$ cat config.mk
export PLATFORM = asap7
export DESIGN_NAME = pipeline_hazard_ctrl
export DESIGN_NICKNAME = d
export VERILOG_FILES = /design/src/rtl/riscv_pkg.sv /design/src/rtl/sat_counter.sv /design/src/rtl/pipeline_hazard_ctrl.sv
export SDC_FILE = /design/constraint.sdc
export NUM_CORES = 1
export LEC_CHECK = 0
export BUFFER_PORTS_ARGS = -buffer_cell BUFx4_ASAP7_75t_R
export CAP_MARGIN = 20
export CORE_MARGIN = 1
export CORE_UTILIZATION = 50
export CORNER = TC
export DETAILED_ROUTE_END_ITERATION = 16
export GPL_TIMING_DRIVEN = 0
export PLACE_DENSITY = 0.79
export SYNTH_ARGS = -nofsm -noshare
export SYNTH_HDL_FRONTEND = slang
export SYNTH_HIERARCHICAL = 1
export SYNTH_MINIMUM_KEEP_SIZE = 0
export SYNTH_SLANG_ARGS = --single-unit
$ cat constraint.sdc
# times in ps, capacitances in fF
create_clock -name clk -period 435 [get_ports clk]
set_clock_uncertainty 20 [all_clocks]
set_input_delay 87 -clock clk [delete_from_list [all_inputs] [get_ports clk]]
set_output_delay 87 -clock clk [all_outputs]
set_load 2 [all_outputs]
$ cat src/rtl/riscv_pkg.sv
// Shared RV32 pipeline definitions: base opcodes, hazard-controller FSM states,
// and the register-read decode used by the ID-stage hazard check.
package riscv_pkg;

  localparam logic [6:0] OP_R      = 7'd51;
  localparam logic [6:0] OP_I      = 7'd19;
  localparam logic [6:0] OP_LOAD   = 7'd3;
  localparam logic [6:0] OP_STORE  = 7'd35;
  localparam logic [6:0] OP_JAL    = 7'd111;
  localparam logic [6:0] OP_JALR   = 7'd103;
  localparam logic [6:0] OP_BRANCH = 7'd99;
  localparam logic [6:0] OP_LUI    = 7'd55;
  localparam logic [6:0] OP_AUIPC  = 7'd23;

  typedef enum logic {RUN, MD_BUSY} md_state_t;

  function automatic logic uses_rs1(input logic [6:0] op);
    return op inside {OP_R, OP_I, OP_LOAD, OP_STORE, OP_JALR, OP_BRANCH};
  endfunction

  function automatic logic uses_rs2(input logic [6:0] op);
    return op inside {OP_R, OP_STORE, OP_BRANCH};
  endfunction

endpackage

$ cat src/rtl/sat_counter.sv
// Saturating up-counter with synchronous clear; holds at all-ones instead of wrapping.
module sat_counter #(
  parameter int CNT_W = 32
) (
  input  logic             clk,
  input  logic             clr,
  input  logic             inc,
  output logic [CNT_W-1:0] count
);

  // NOTE: sequential state uses non-blocking assignments so every flop samples
  // pre-edge values regardless of process ordering.
  always_ff @(posedge clk) begin
    if (clr) begin
      count <= '0;
    end else if (inc && (count != '1)) begin
      count <= count + CNT_W'(1);
    end
  end

endmodule

$ cat src/rtl/pipeline_hazard_ctrl.sv
// Stall/flush sequencer for the 5-stage RV32 pipeline: load-use stalls, redirect
// squashes, multi-cycle MUL/DIV freeze with timeout, and saturating perf counters.
module pipeline_hazard_ctrl
  import riscv_pkg::*;
#(
  parameter int MD_TIMEOUT = 64,
  parameter int CNT_W      = 32
) (
  input  logic             clk,
  input  logic             rst,
  input  logic [6:0]       id_opcode,
  input  logic [4:0]       id_rs1,
  input  logic [4:0]       id_rs2,
  input  logic [4:0]       ex_rd,
  input  logic             ex_memread,
  input  logic             ex_redirect,
  input  logic             ex_is_muldiv,
  input  logic             md_done,
  output logic             pc_en,
  output logic             if_id_en,
  output logic             id_ex_en,
  output logic             if_id_flush,
  output logic             id_ex_flush,
  output logic             ex_mem_bubble,
  output logic             md_start,
  output logic             md_timeout,
  output logic [CNT_W-1:0] stall_cnt,
  output logic [CNT_W-1:0] redirect_cnt
);

  localparam int              TO_W    = (MD_TIMEOUT > 1) ? $clog2(MD_TIMEOUT) : 1;
  localparam logic [TO_W-1:0] TO_LAST = TO_W'(MD_TIMEOUT - 1);

  md_state_t       state, state_next;
  logic [TO_W-1:0] to_cnt;
  logic            to_clr, to_inc, to_fire, redirect_inc;
  logic            load_use;

  assign load_use = ex_memread && (ex_rd != 5'd0) &&
                    ((uses_rs1(id_opcode) && (id_rs1 == ex_rd)) ||
                     (uses_rs2(id_opcode) && (id_rs2 == ex_rd)));

  // NOTE: every always_comb output gets a default first so no path can infer a latch.
  always_comb begin
    pc_en         = 1'b1;
    if_id_en      = 1'b1;
    id_ex_en      = 1'b1;
    if_id_flush   = 1'b0;
    id_ex_flush   = 1'b0;
    ex_mem_bubble = 1'b0;
    md_start      = 1'b0;
    state_next    = state;
    to_clr        = 1'b0;
    to_inc        = 1'b0;
    to_fire       = 1'b0;
    redirect_inc  = 1'b0;

    if (rst) begin
      pc_en         = 1'b0;
      if_id_en      = 1'b0;
      id_ex_en      = 1'b0;
      if_id_flush   = 1'b1;
      id_ex_flush   = 1'b1;
      ex_mem_bubble = 1'b1;
      state_next    = RUN;
    end else begin
      unique case (state)
        RUN: begin
          if (ex_redirect) begin
            if_id_flush  = 1'b1;
            id_ex_flush  = 1'b1;
            redirect_inc = 1'b1;
          end else if (ex_is_muldiv) begin
            md_start      = 1'b1;
            pc_en         = 1'b0;
            if_id_en      = 1'b0;
            id_ex_en      = 1'b0;
            ex_mem_bubble = 1'b1;
            to_clr        = 1'b1;
            state_next    = MD_BUSY;
          end else if (load_use) begin
            pc_en       = 1'b0;
            if_id_en    = 1'b0;
            id_ex_flush = 1'b1;
          end
        end
        MD_BUSY: begin
          // A real done outranks a timeout landing on the same cycle.
          if (md_done) begin
            state_next = RUN;
          end else if (to_cnt == TO_LAST) begin
            to_fire       = 1'b1;
            ex_mem_bubble = 1'b1;
            state_next    = RUN;
          end else begin
            pc_en         = 1'b0;
            if_id_en      = 1'b0;
            id_ex_en      = 1'b0;
            ex_mem_bubble = 1'b1;
            to_inc        = 1'b1;
          end
        end
        default: state_next = RUN;
      endcase
    end
  end

  always_ff @(posedge clk) begin
    if (rst) begin
      state      <= RUN;
      to_cnt     <= '0;
      md_timeout <= 1'b0;
    end else begin
      state <= state_next;
      if (to_clr) begin
        to_cnt <= '0;
      end else if (to_inc) begin
        to_cnt <= to_cnt + TO_W'(1);
      end
      if (to_fire) begin
        md_timeout <= 1'b1;
      end
    end
  end

  sat_counter #(.CNT_W(CNT_W)) u_stall_cnt (
    .clk   (clk),
    .clr   (rst),
    .inc   (!pc_en),
    .count (stall_cnt)
  );

  sat_counter #(.CNT_W(CNT_W)) u_redirect_cnt (
    .clk   (clk),
    .clr   (rst),
    .inc   (redirect_inc),
    .count (redirect_cnt)
  );

endmodule

==> results of run 1 <==
==> critical path, cell delays in order (launching register included) <==
cell	delay, ps
DFFHQNx1_ASAP7_75t_R	69
OR4x2_ASAP7_75t_R	55
OAI21x1_ASAP7_75t_R	33
NAND2x1_ASAP7_75t_R	24
AOI21x1_ASAP7_75t_R	20
BUFx2_ASAP7_75t_R	21
BUFx4_ASAP7_75t_R	24
==> sequential cells by signal (all words and copies together), names as in the netlist <==
signal                cells
to_cnt                    6
state                     1
u_redirect_cnt/count     32
u_stall_cnt/count        32
md_timeout                1
==> layer usage <==
metal	up-vias	routed length, um	GRT usage	part of all wire
M1	1915	-	-	-
M2	2577	497	0.230	0.37
M3	332	623	0.185	0.47
M4	57	164	0.0342	0.12
M5	0	51	0.0368	0.038
M6	0	0	0	0
M7	-	0	0	0
==> placed cells by master, fill, tap and decap left out, drive strengths merged <==
cell      n
NAND2     6
DFFHQN   72
AND4      6
XNOR2    13
OA21      7
AOI221    8
OAI21    16
AO32      1
OR3      36
AND3     29
AO21     17
OR2      14
OR5      14
NOR3      7
NOR2     20
OR4      47
INV      86
NAND3     1
AND5      3
AOI211   11
OA211    21
BUF     130
AND2     13
AOI21    10
XOR2      3
==> final timing paths <==
path,start,to,cells after the start
max,to_cnt[1],pc_en,6
max reg2reg,state,u_stall_cnt/count[30],9
min,md_timeout,md_timeout,1
min reg2reg,md_timeout,md_timeout,1
==> cell type report <==
type / count / area [um2] / area share
multi-input cells: 303 / 33.4 / 0.452
flip-flops and latches: 72 / 21.0 / 0.284
repair buffers: 99 / 10.1 / 0.137
inverters: 84 / 3.67 / 0.0497
well taps: 80 / 2.33 / 0.0315
plain buffers: 17 / 1.84 / 0.0248
clock buffers: 14 / 1.41 / 0.0191
clock inverters: 2 / 0.146 / 0.00197
==> cell families (layout without fill, tap and decap cells) <==
logic type	Yosys count	count (layout)	share of synthesized area
compound gates	91	91	0.189
buf+inv	101	216	0.0919
simple gates	196	196	0.325
flops	72	72	0.350
xor+xnor	16	16	0.0435
==> metrics by stage <==
stage	setup TNS (ps)	std cells	power [uW]	area, um2
final	0	671	362	74.0
after global routing	0	671	370	74.0
after CTS	0	671	363	73.9
after detailed placement	-261	655	245	72.4
after global placement	-251	655	245	72.4
after floorplan	0	476	230	60.0
==> power by group <==
group	total, uW	internal [uW]	switching (uW)
registers	198	197	1.69
logic	38.6	20.8	17.7
clock network	125	56.0	68.9
==> repair_timing <==
item,in CTS,in global routing
endpoints found under the setup margin,0,1
hold buffers,0,0
resized for setup,0,1
==> reports/metrics.csv, run 1 <==
stage;metric;value;unit
outcome;status;finished clean;
global_routing;Total GRT Usage;0.0988;
logic_synthesis;most common cell in the netlist;INVx1_ASAP7_75t_R;
clock_tree;Worst-path clk slew;24;ps
logic_synthesis;cell types with the largest area share after synthesis;DFFHQNx1_ASAP7_75t_R (35%), OR4x1_ASAP7_75t_R (6.6%), INVx1_ASAP7_75t_R (6.1%), OR3x1_ASAP7_75t_R (4.7%), OA211x2_ASAP7_75t_R (4.1%);
logic_synthesis;Cells after Synth;476;
critical_path;data required time of the critical path;328;ps
layout;Post-layout nets;614;
layout;Filler Cell Count;637;
die;Die X-Extent;13.0;um
sta;headroom to the max-slew limit;0.779;
sta;final-report max-slew violation count;0;
logic_synthesis;sequential element share of the synthesized area;0.350;
routing;DR vias/cell;7.27;
sta;final worst setup slack;19.0;ps
logic_synthesis;syn_nets;504;
critical_path;CP Class;register to primary output;
sta;Worst Tran Pin Value;70.6;ps
die;Die Span Y;13.0;um
routing;remaining antenna violation count;0;
placement;Placement Setup Slack;-47.4;ps
global_routing;wire length of the first global-routing pass;2170;um
hold_path;HP Class;register to register;
layout;diode insertion count for antenna repair;0;
sta;setup repair after global routing missed its margin;no;
logic_synthesis;Cell variety after synth;33;
clock_tree;CTS Buf Count;9;
power_and_ir_drop;worst ir drop on vdd;2600;uV
clock_tree;number of levels the H-tree was split into;3;
logic_synthesis;post-synth top area share;0.350;
global_routing;via count of the first global-routing pass;4607;
routing;total number of vias;4881;
logic_synthesis;share of flip-flops with an asynchronous set or reset after synthesis;0;
sta;number of setup violations in the final report;0;
die;area of the core region;118;um2
clock_tree;Post-CTS Repair Setup Buffers;0;
placement;count of input and output buffers;99;
global_routing;pin count of the biggest net entering global routing;12;
clock_tree;Clock Latency Late Sink;63;ps
layout;proportion of layout cells with a drive suffix above 1;0.369;
run;max-cap check violation count;0;
logic_synthesis;Yosys Warn Count;34;
sta;post-route clock period utilization;0.956;
logic_synthesis;library cell with the largest summed area after synthesis;DFFHQNx1_ASAP7_75t_R;
critical_path;critical path capture point type;primary output;
clock_tree;clock tree from TritonCTS;done;
layout;utilization of the core after routing;0.628;
die;starting density of the core;0.509;
die;site row count;40;
sta;Min Hold Slack;34.8;ps
sta;number of hold violations in the final report;0;
power_and_ir_drop;Leakage;0.0735;uW
sta;top achievable clock speed;2.40;GHz
logic_synthesis;dominant register cell in the synthesized netlist;DFFHQNx1_ASAP7_75t_R;
layout;area added between synthesis and finish;23.4;%
critical_path;arrival time of data at the critical path endpoint;309;ps
routing;detailed-router iteration count before antenna repair;4;
logic_synthesis;count of state elements after synthesis;72;
die;full die area;168;um2
clock_tree;Max clock buf depth;2;
sta;final critical path time including I/O delays and setup;416;ps
critical_path;crit start category;register;
routing;detail-routed net length per standard cell;1.99;um
power_and_ir_drop;power density relative to cell area;4890;nW/um2
logic_synthesis;leading post-synthesis cells by instance count;INVx1_ASAP7_75t_R (84), DFFHQNx1_ASAP7_75t_R (72), OR4x1_ASAP7_75t_R (39);
logic_synthesis;Avg Cell Area, Syn;0.126;um2
routing;violation count after the first detailed-route iteration;73;
placement;weighted congestion reported at the end of routability-driven placement;0.551;
critical_path;Max Fanout on Critical Path;6;
routing;number of design rule violations left after detail routing;0;
die;I/O pin total;100;
clock_tree;CTS root buffer;BUFx4_ASAP7_75t_R;
routing;WL final;1340;um
critical_path;setup slack of the most critical reg-to-reg path;20;ps
global_routing;GRT overflow;0;
placement;detailed placer's ending HPWL;1030;um
logic_synthesis;Syn Std Cell Area;60.0;um2
clock_tree;sink count of the clock tree;72;
Note: power is estimated with default switching activity, not from simulation.
==> run 2, diff against run 1 <==
- CTS_BUF_LIST: not set -> BUFx8_ASAP7_75t_R
==> run 2 against run 1 <==
Effect of this change: critical path depth grew 5; via count grew 1.1%; largest power group unchanged; non-clock buffer count is the same; utilization up 0.66 points; routed wire length hardly changed; sequential share of layout area shrank 0.29 points; critical endpoint is now u_stall_cnt/count[30]; combinational power hardly changed; die area unchanged; register-to-register slack is essentially flat; largest cell class unchanged; hold slack hardly changed.
==> reports/metrics.csv, run 2 (synthesis gave the netlist of run 1 again) <==
stage;metric;value;unit
die;area of the core region;118;um2
layout;area added between synthesis and finish;24.7;%
sta;final-report max-slew violation count;0;
die;full die area;168;um2
routing;WL final;1340;um
routing;DR vias/cell;7.35;
clock_tree;sink count of the clock tree;72;
sta;number of hold violations in the final report;0;
critical_path;crit start category;input port;
placement;count of input and output buffers;99;
critical_path;CP Class;input port to register;
power_and_ir_drop;Leakage;0.0748;uW
outcome;status;finished clean;
placement;detailed placer's ending HPWL;1030;um
critical_path;critical path capture point type;register;
routing;total number of vias;4935;
clock_tree;CTS Buf Count;9;
die;I/O pin total;100;
clock_tree;number of levels the H-tree was split into;3;
layout;area used by multi-input combinational logic;33.4;um2
die;starting density of the core;0.509;
sta;Min Hold Slack;34.8;ps
placement;weighted congestion reported at the end of routability-driven placement;0.551;
routing;M2 wire length;501;um
routing;detailed-router iteration count before antenna repair;4;
clock_tree;hold buffers post-CTS;0;
clock_tree;Worst-path clk slew;16;ps
power_and_ir_drop;worst ir drop on vdd;2800;uV
die;Die X-Extent;13.0;um
layout;commonest non-fill, non-tap cell in the layout;BUFx4_ASAP7_75t_R;
hold_path;HP Class;register to register;
die;Die Span Y;13.0;um
critical_path;data required time of the critical path;455;ps
layout;Filler Cell Count;628;
sta;final critical path time including I/O delays and setup;425;ps
sta;setup repair after global routing missed its margin;no;
routing;remaining antenna violation count;0;
layout;Post-layout nets;614;
layout;proportion of layout cells with a drive suffix above 1;0.365;
global_routing;pin count of the biggest net entering global routing;12;
routing;violation count after the first detailed-route iteration;102;
routing;routed length on M4;161;um
sta;Setup TNS Final;0;ps
global_routing;Total GRT Usage;0.0984;
sta;Worst Tran Pin Value;71.1;ps
sta;post-route clock period utilization;0.976;
layout;total area of sequential cells;21.0;um2
layout;Largest regs;u_redirect_cnt/count x32, u_stall_cnt/count x32, to_cnt x6;
clock_tree;clock tree from TritonCTS;done;
critical_path;Max Fanout on Critical Path;7;
clock_tree;CTS root buffer;BUFx8_ASAP7_75t_R;
global_routing;GRT overflow;0;
sta;top achievable clock speed;2.36;GHz
critical_path;arrival time of data at the critical path endpoint;444;ps
sta;number of setup violations in the final report;0;
clock_tree;Clock Latency Late Sink;53;ps
die;site row count;40;
global_routing;via count of the first global-routing pass;4597;
sta;headroom to the max-slew limit;0.778;
power_and_ir_drop;power density relative to cell area;5440;nW/um2
clock_tree;Max clock buf depth;2;
routing;number of design rule violations left after detail routing;0;
layout;top library cells by usage in the layout, fill and taps aside;BUFx4_ASAP7_75t_R (99), INVx1_ASAP7_75t_R (86), DFFHQNx1_ASAP7_75t_R (71), OR4x1_ASAP7_75t_R (39), OR3x1_ASAP7_75t_R (32);
run;max-cap check violation count;0;
routing;DR WL M3;621;um
routing;detail-routed net length per standard cell;1.99;um
layout;diode insertion count for antenna repair;0;
global_routing;wire length of the first global-routing pass;2170;um
-- run 2: cell types whose count changed in the layout (fill, tap and decap cells not counted), sizes merged --
cell / delta
BUF: -2
INV: +2
-- run 2: final timing paths --
kind / start / endpoint / slack [ps] / cells past startpoint
worst max register to register: state / u_stall_cnt/count[30] / 20 / 9
worst max-delay path: ex_rd[4] / u_stall_cnt/count[30] / 10 / 11
worst min register to register: md_timeout / md_timeout / 35 / 1
worst min-delay path: md_timeout / md_timeout / 35 / 1
-- run 2: per-stage QoR --
step	area, um2	instances	utilization	worst slack [ps]	total power (uW)
floorplan	60.0	476	-	10.8	230
global placement	72.4	655	0.614	-47.0	245
detailed placement	72.4	655	0.614	-47.4	245
CTS	74.7	671	0.634	12.5	407
global route	74.7	671	0.634	1.48	414
finish	74.7	671	0.634	10.4	406
-- run 2: layout make-up --
type | count | area share
Buffer | 17 | 0.0246
Clock buffer | 12 | 0.0281
Clock inverter | 4 | 0.00312
Inverter | 84 | 0.0492
Multi-Input combinational cell | 303 | 0.448
Sequential cell | 72 | 0.281
Tap cell | 80 | 0.0312
Timing Repair Buffer | 99 | 0.135
-- run 2: critical path: stages --
cell	delay [ps]
BUFx4_ASAP7_75t_R	24
XNOR2x2_ASAP7_75t_R	29
AND3x1_ASAP7_75t_R	25
AND4x1_ASAP7_75t_R	28
AO32x1_ASAP7_75t_R	33
AO21x1_ASAP7_75t_R	41
INVx1_ASAP7_75t_R	30
OR5x1_ASAP7_75t_R	60
OR3x1_ASAP7_75t_R	44
NAND2x1_ASAP7_75t_R	15
AND3x1_ASAP7_75t_R	25
-- run 2: timing repair --
action	4_1_cts	5_1_grt
gates resized for setup	0	1
setup buffers	0	0
setup endpoints to repair	0	1
-- run 2: per-layer routing --
| metal | GRT usage | part of all wire |
|---|---|---|
| M7 | 0 | 0 |
| M2 | 0.231 | 0.38 |
| M6 | 0 | 0 |
| M3 | 0.184 | 0.46 |
| M4 | 0.0335 | 0.12 |
| M5 | 0.0361 | 0.039 |
-- run 2: power breakdown --
part | switching, uW | total [uW] | leakage, uW | internal [uW]
registers | 1.72 | 200 | 0.0158 | 198
clock network | 71.8 | 167 | 0.00307 | 95.7
logic | 17.8 | 38.7 | 0.0559 | 20.8
==> run 3, diff against run 2 <==
- PLACE_DENSITY: 0.79 -> 0.82
- clock period: 435 -> 387 ps (I/O delays scaled with it)
==> run 3 against run 2 <==
Effect of this change: register-to-register slack is essentially flat; cell area increased by 0.78%; combinational power grew 18%; die area unchanged; hold slack got worse by 0.51 ps; critical path depth did not move.
==> reports/metrics.csv, run 3 (synthesis gave the netlist of run 1 again) <==
stage;metric;value;unit
die;Die X-Extent;13.0;um
power_and_ir_drop;worst ir drop on vdd;3600;uV
power_and_ir_drop;Leakage;0.0755;uW
critical_path;CP Class;input port to register;
sta;Min Hold Slack;34.3;ps
placement;Placement Setup Slack;-67.3;ps
global_routing;pin count of the biggest net entering global routing;13;
routing;WL final;1350;um
layout;diode insertion count for antenna repair;0;
die;site row count;40;
clock_tree;CTS Buf Count;9;
critical_path;arrival time of data at the critical path endpoint;399;ps
sta;number of hold violations in the final report;0;
layout;area added between synthesis and finish;25.6;%
global_routing;via count of the first global-routing pass;4630;
die;Die Span Y;13.0;um
clock_tree;sink count of the clock tree;72;
layout;Design Area, Final;75.3;um2
placement;count of input and output buffers;99;
critical_path;critical path's most frequent cell;AND3x1_ASAP7_75t_R;
sta;number of setup violations in the final report;0;
routing;routed length on M4;164;um
routing;total number of vias;4944;
sta;Worst Tran Pin Value;70.9;ps
sta;final-report max-slew violation count;0;
clock_tree;CTS root buffer;BUFx8_ASAP7_75t_R;
critical_path;max incr delay on CP;55;ps
routing;M2 wire length;499;um
sta;final worst setup slack;7.60;ps
placement;Cell Area, Placed;72.4;um2
global_routing;wire length of the first global-routing pass;2190;um
global_routing;GRT overflow;0;
sta;top achievable clock speed;2.64;GHz
sta;final critical path time including I/O delays and setup;379;ps
sta;headroom to the max-slew limit;0.778;
routing;violation count after the first detailed-route iteration;108;
layout;proportion of layout cells with a drive suffix above 1;0.380;
layout;commonest non-fill, non-tap cell in the layout;BUFx4_ASAP7_75t_R;
critical_path;critical path capture point type;register;
clock_tree;Max clock buf depth;2;
die;I/O pin total;100;
die;full die area;168;um2
power_and_ir_drop;power density relative to cell area;5830;nW/um2
die;area of the core region;118;um2
routing;number of design rule violations left after detail routing;0;
run;max-cap check violation count;0;
global_routing;Total GRT Usage;0.0994;
clock_tree;Worst-path clk slew;16;ps
critical_path;crit start category;input port;
clock_tree;number of levels the H-tree was split into;3;
placement;weighted congestion reported at the end of routability-driven placement;0.569;
critical_path;Max Fanout on Critical Path;4;
routing;detailed-router iteration count before antenna repair;4;
routing;DR vias/cell;7.30;
clock_tree;Clock Latency Late Sink;53;ps
routing;DR WL M3;630;um
placement;detailed placer's ending HPWL;1040;um
layout;Largest regs;u_redirect_cnt/count x32, u_stall_cnt/count x32, to_cnt x6;
clock_tree;clock tree from TritonCTS;done;
die;starting density of the core;0.509;
layout;Post-layout nets;621;
routing;detail-routed net length per standard cell;1.99;um
routing;uppermost metal layer occupied by signal nets;M5;
sta;post-route clock period utilization;0.980;
routing;remaining antenna violation count;0;
critical_path;data required time of the critical path;407;ps
sta;Setup TNS Final;0;ps
sta;setup repair after global routing missed its margin;no;
critical_path;master of the slowest instance on the critical path;OR5x1_ASAP7_75t_R;
hold_path;HP Class;register to register;
outcome;status;finished clean;
critical_path;ordered cell list for the critical path;BUFx4f, XNOR2x2, AND3x1, AND4x1, AO32x1, AO21x2, INVx2, OR5x1, OR3x1, NAND2x1, AND3x1;
layout;top library cells by usage in the layout, fill and taps aside;BUFx4_ASAP7_75t_R (93), INVx1_ASAP7_75t_R (83), DFFHQNx1_ASAP7_75t_R (71), OR4x1_ASAP7_75t_R (39), OR3x1_ASAP7_75t_R (32);
==> run 3: cell types whose count changed in the layout (fill, tap and decap cells not counted), moves of 3 or more <==
cell	previous run	this run
BUFx3_ASAP7_75t_R	1	8
BUFx4_ASAP7_75t_R	99	93
BUFx4f_ASAP7_75t_R	0	6
BUFx8_ASAP7_75t_R	12	9
INVx1_ASAP7_75t_R	86	83
INVx2_ASAP7_75t_R	0	3
==> run 3: per-stage QoR <==
step                power (uW)  std cells  utilization
CTS                        439        672        0.633
global route               449        677        0.639
global placement           275        655        0.615
floorplan                  259        476            -
detailed placement         276        655        0.615
finish                     439        677        0.639
==> run 3: power breakdown <==
group          total (uW)  switching (uW)  internal (uW)
Clock                 169            83.9           84.9
Combinational        45.7            20.5           25.1
Sequential            225            1.92            223
==> run 3: critical path: cells and delay by family <==
kind	cells	cell delay [ps]
buffers and inverters	2	28
and+or+nand+nor	6	194
xor gates and xnor gates	1	29
AOI/OAI and AO/OA	2	68
==> run 3: path summary, 6_finish.rpt <==
path	start	end	slack [ps]	depth (start not counted)
setup reg to reg	to_cnt[1]	u_stall_cnt/count[19]	19	9
hold reg to reg	md_timeout	md_timeout	34	1
hold / removal	md_timeout	md_timeout	34	1
setup / recovery	ex_rd[0]	u_stall_cnt/count[30]	8	11
==> run 3: final cells by class <==
cell class	count	area (um2)
fillers	612	42.5
multi-input cells	303	33.6
flip-flops and latches	72	21.0
repair buffers	106	10.8
inverters	84	3.69
well taps	80	2.33
plain buffers	17	1.84
clock buffers	9	1.57
clock inverters	6	0.437
==> run 3: timing repair <==
item,4_1_cts,5_1_grt
endpoints found under the setup margin,4,3
pin swaps,4,11
gates resized for setup,1,7
setup buffers,2,5
hold buffers,0,0
==> run 3: metal layers <==
| metal | vias up | track usage |
|---|---|---|
| M7 | - | 0 |
| M6 | 0 | 0 |
| M5 | 0 | 0.0324 |
| M4 | 67 | 0.0400 |
| M3 | 362 | 0.187 |
| M2 | 2586 | 0.229 |
| M1 | 1929 | - |
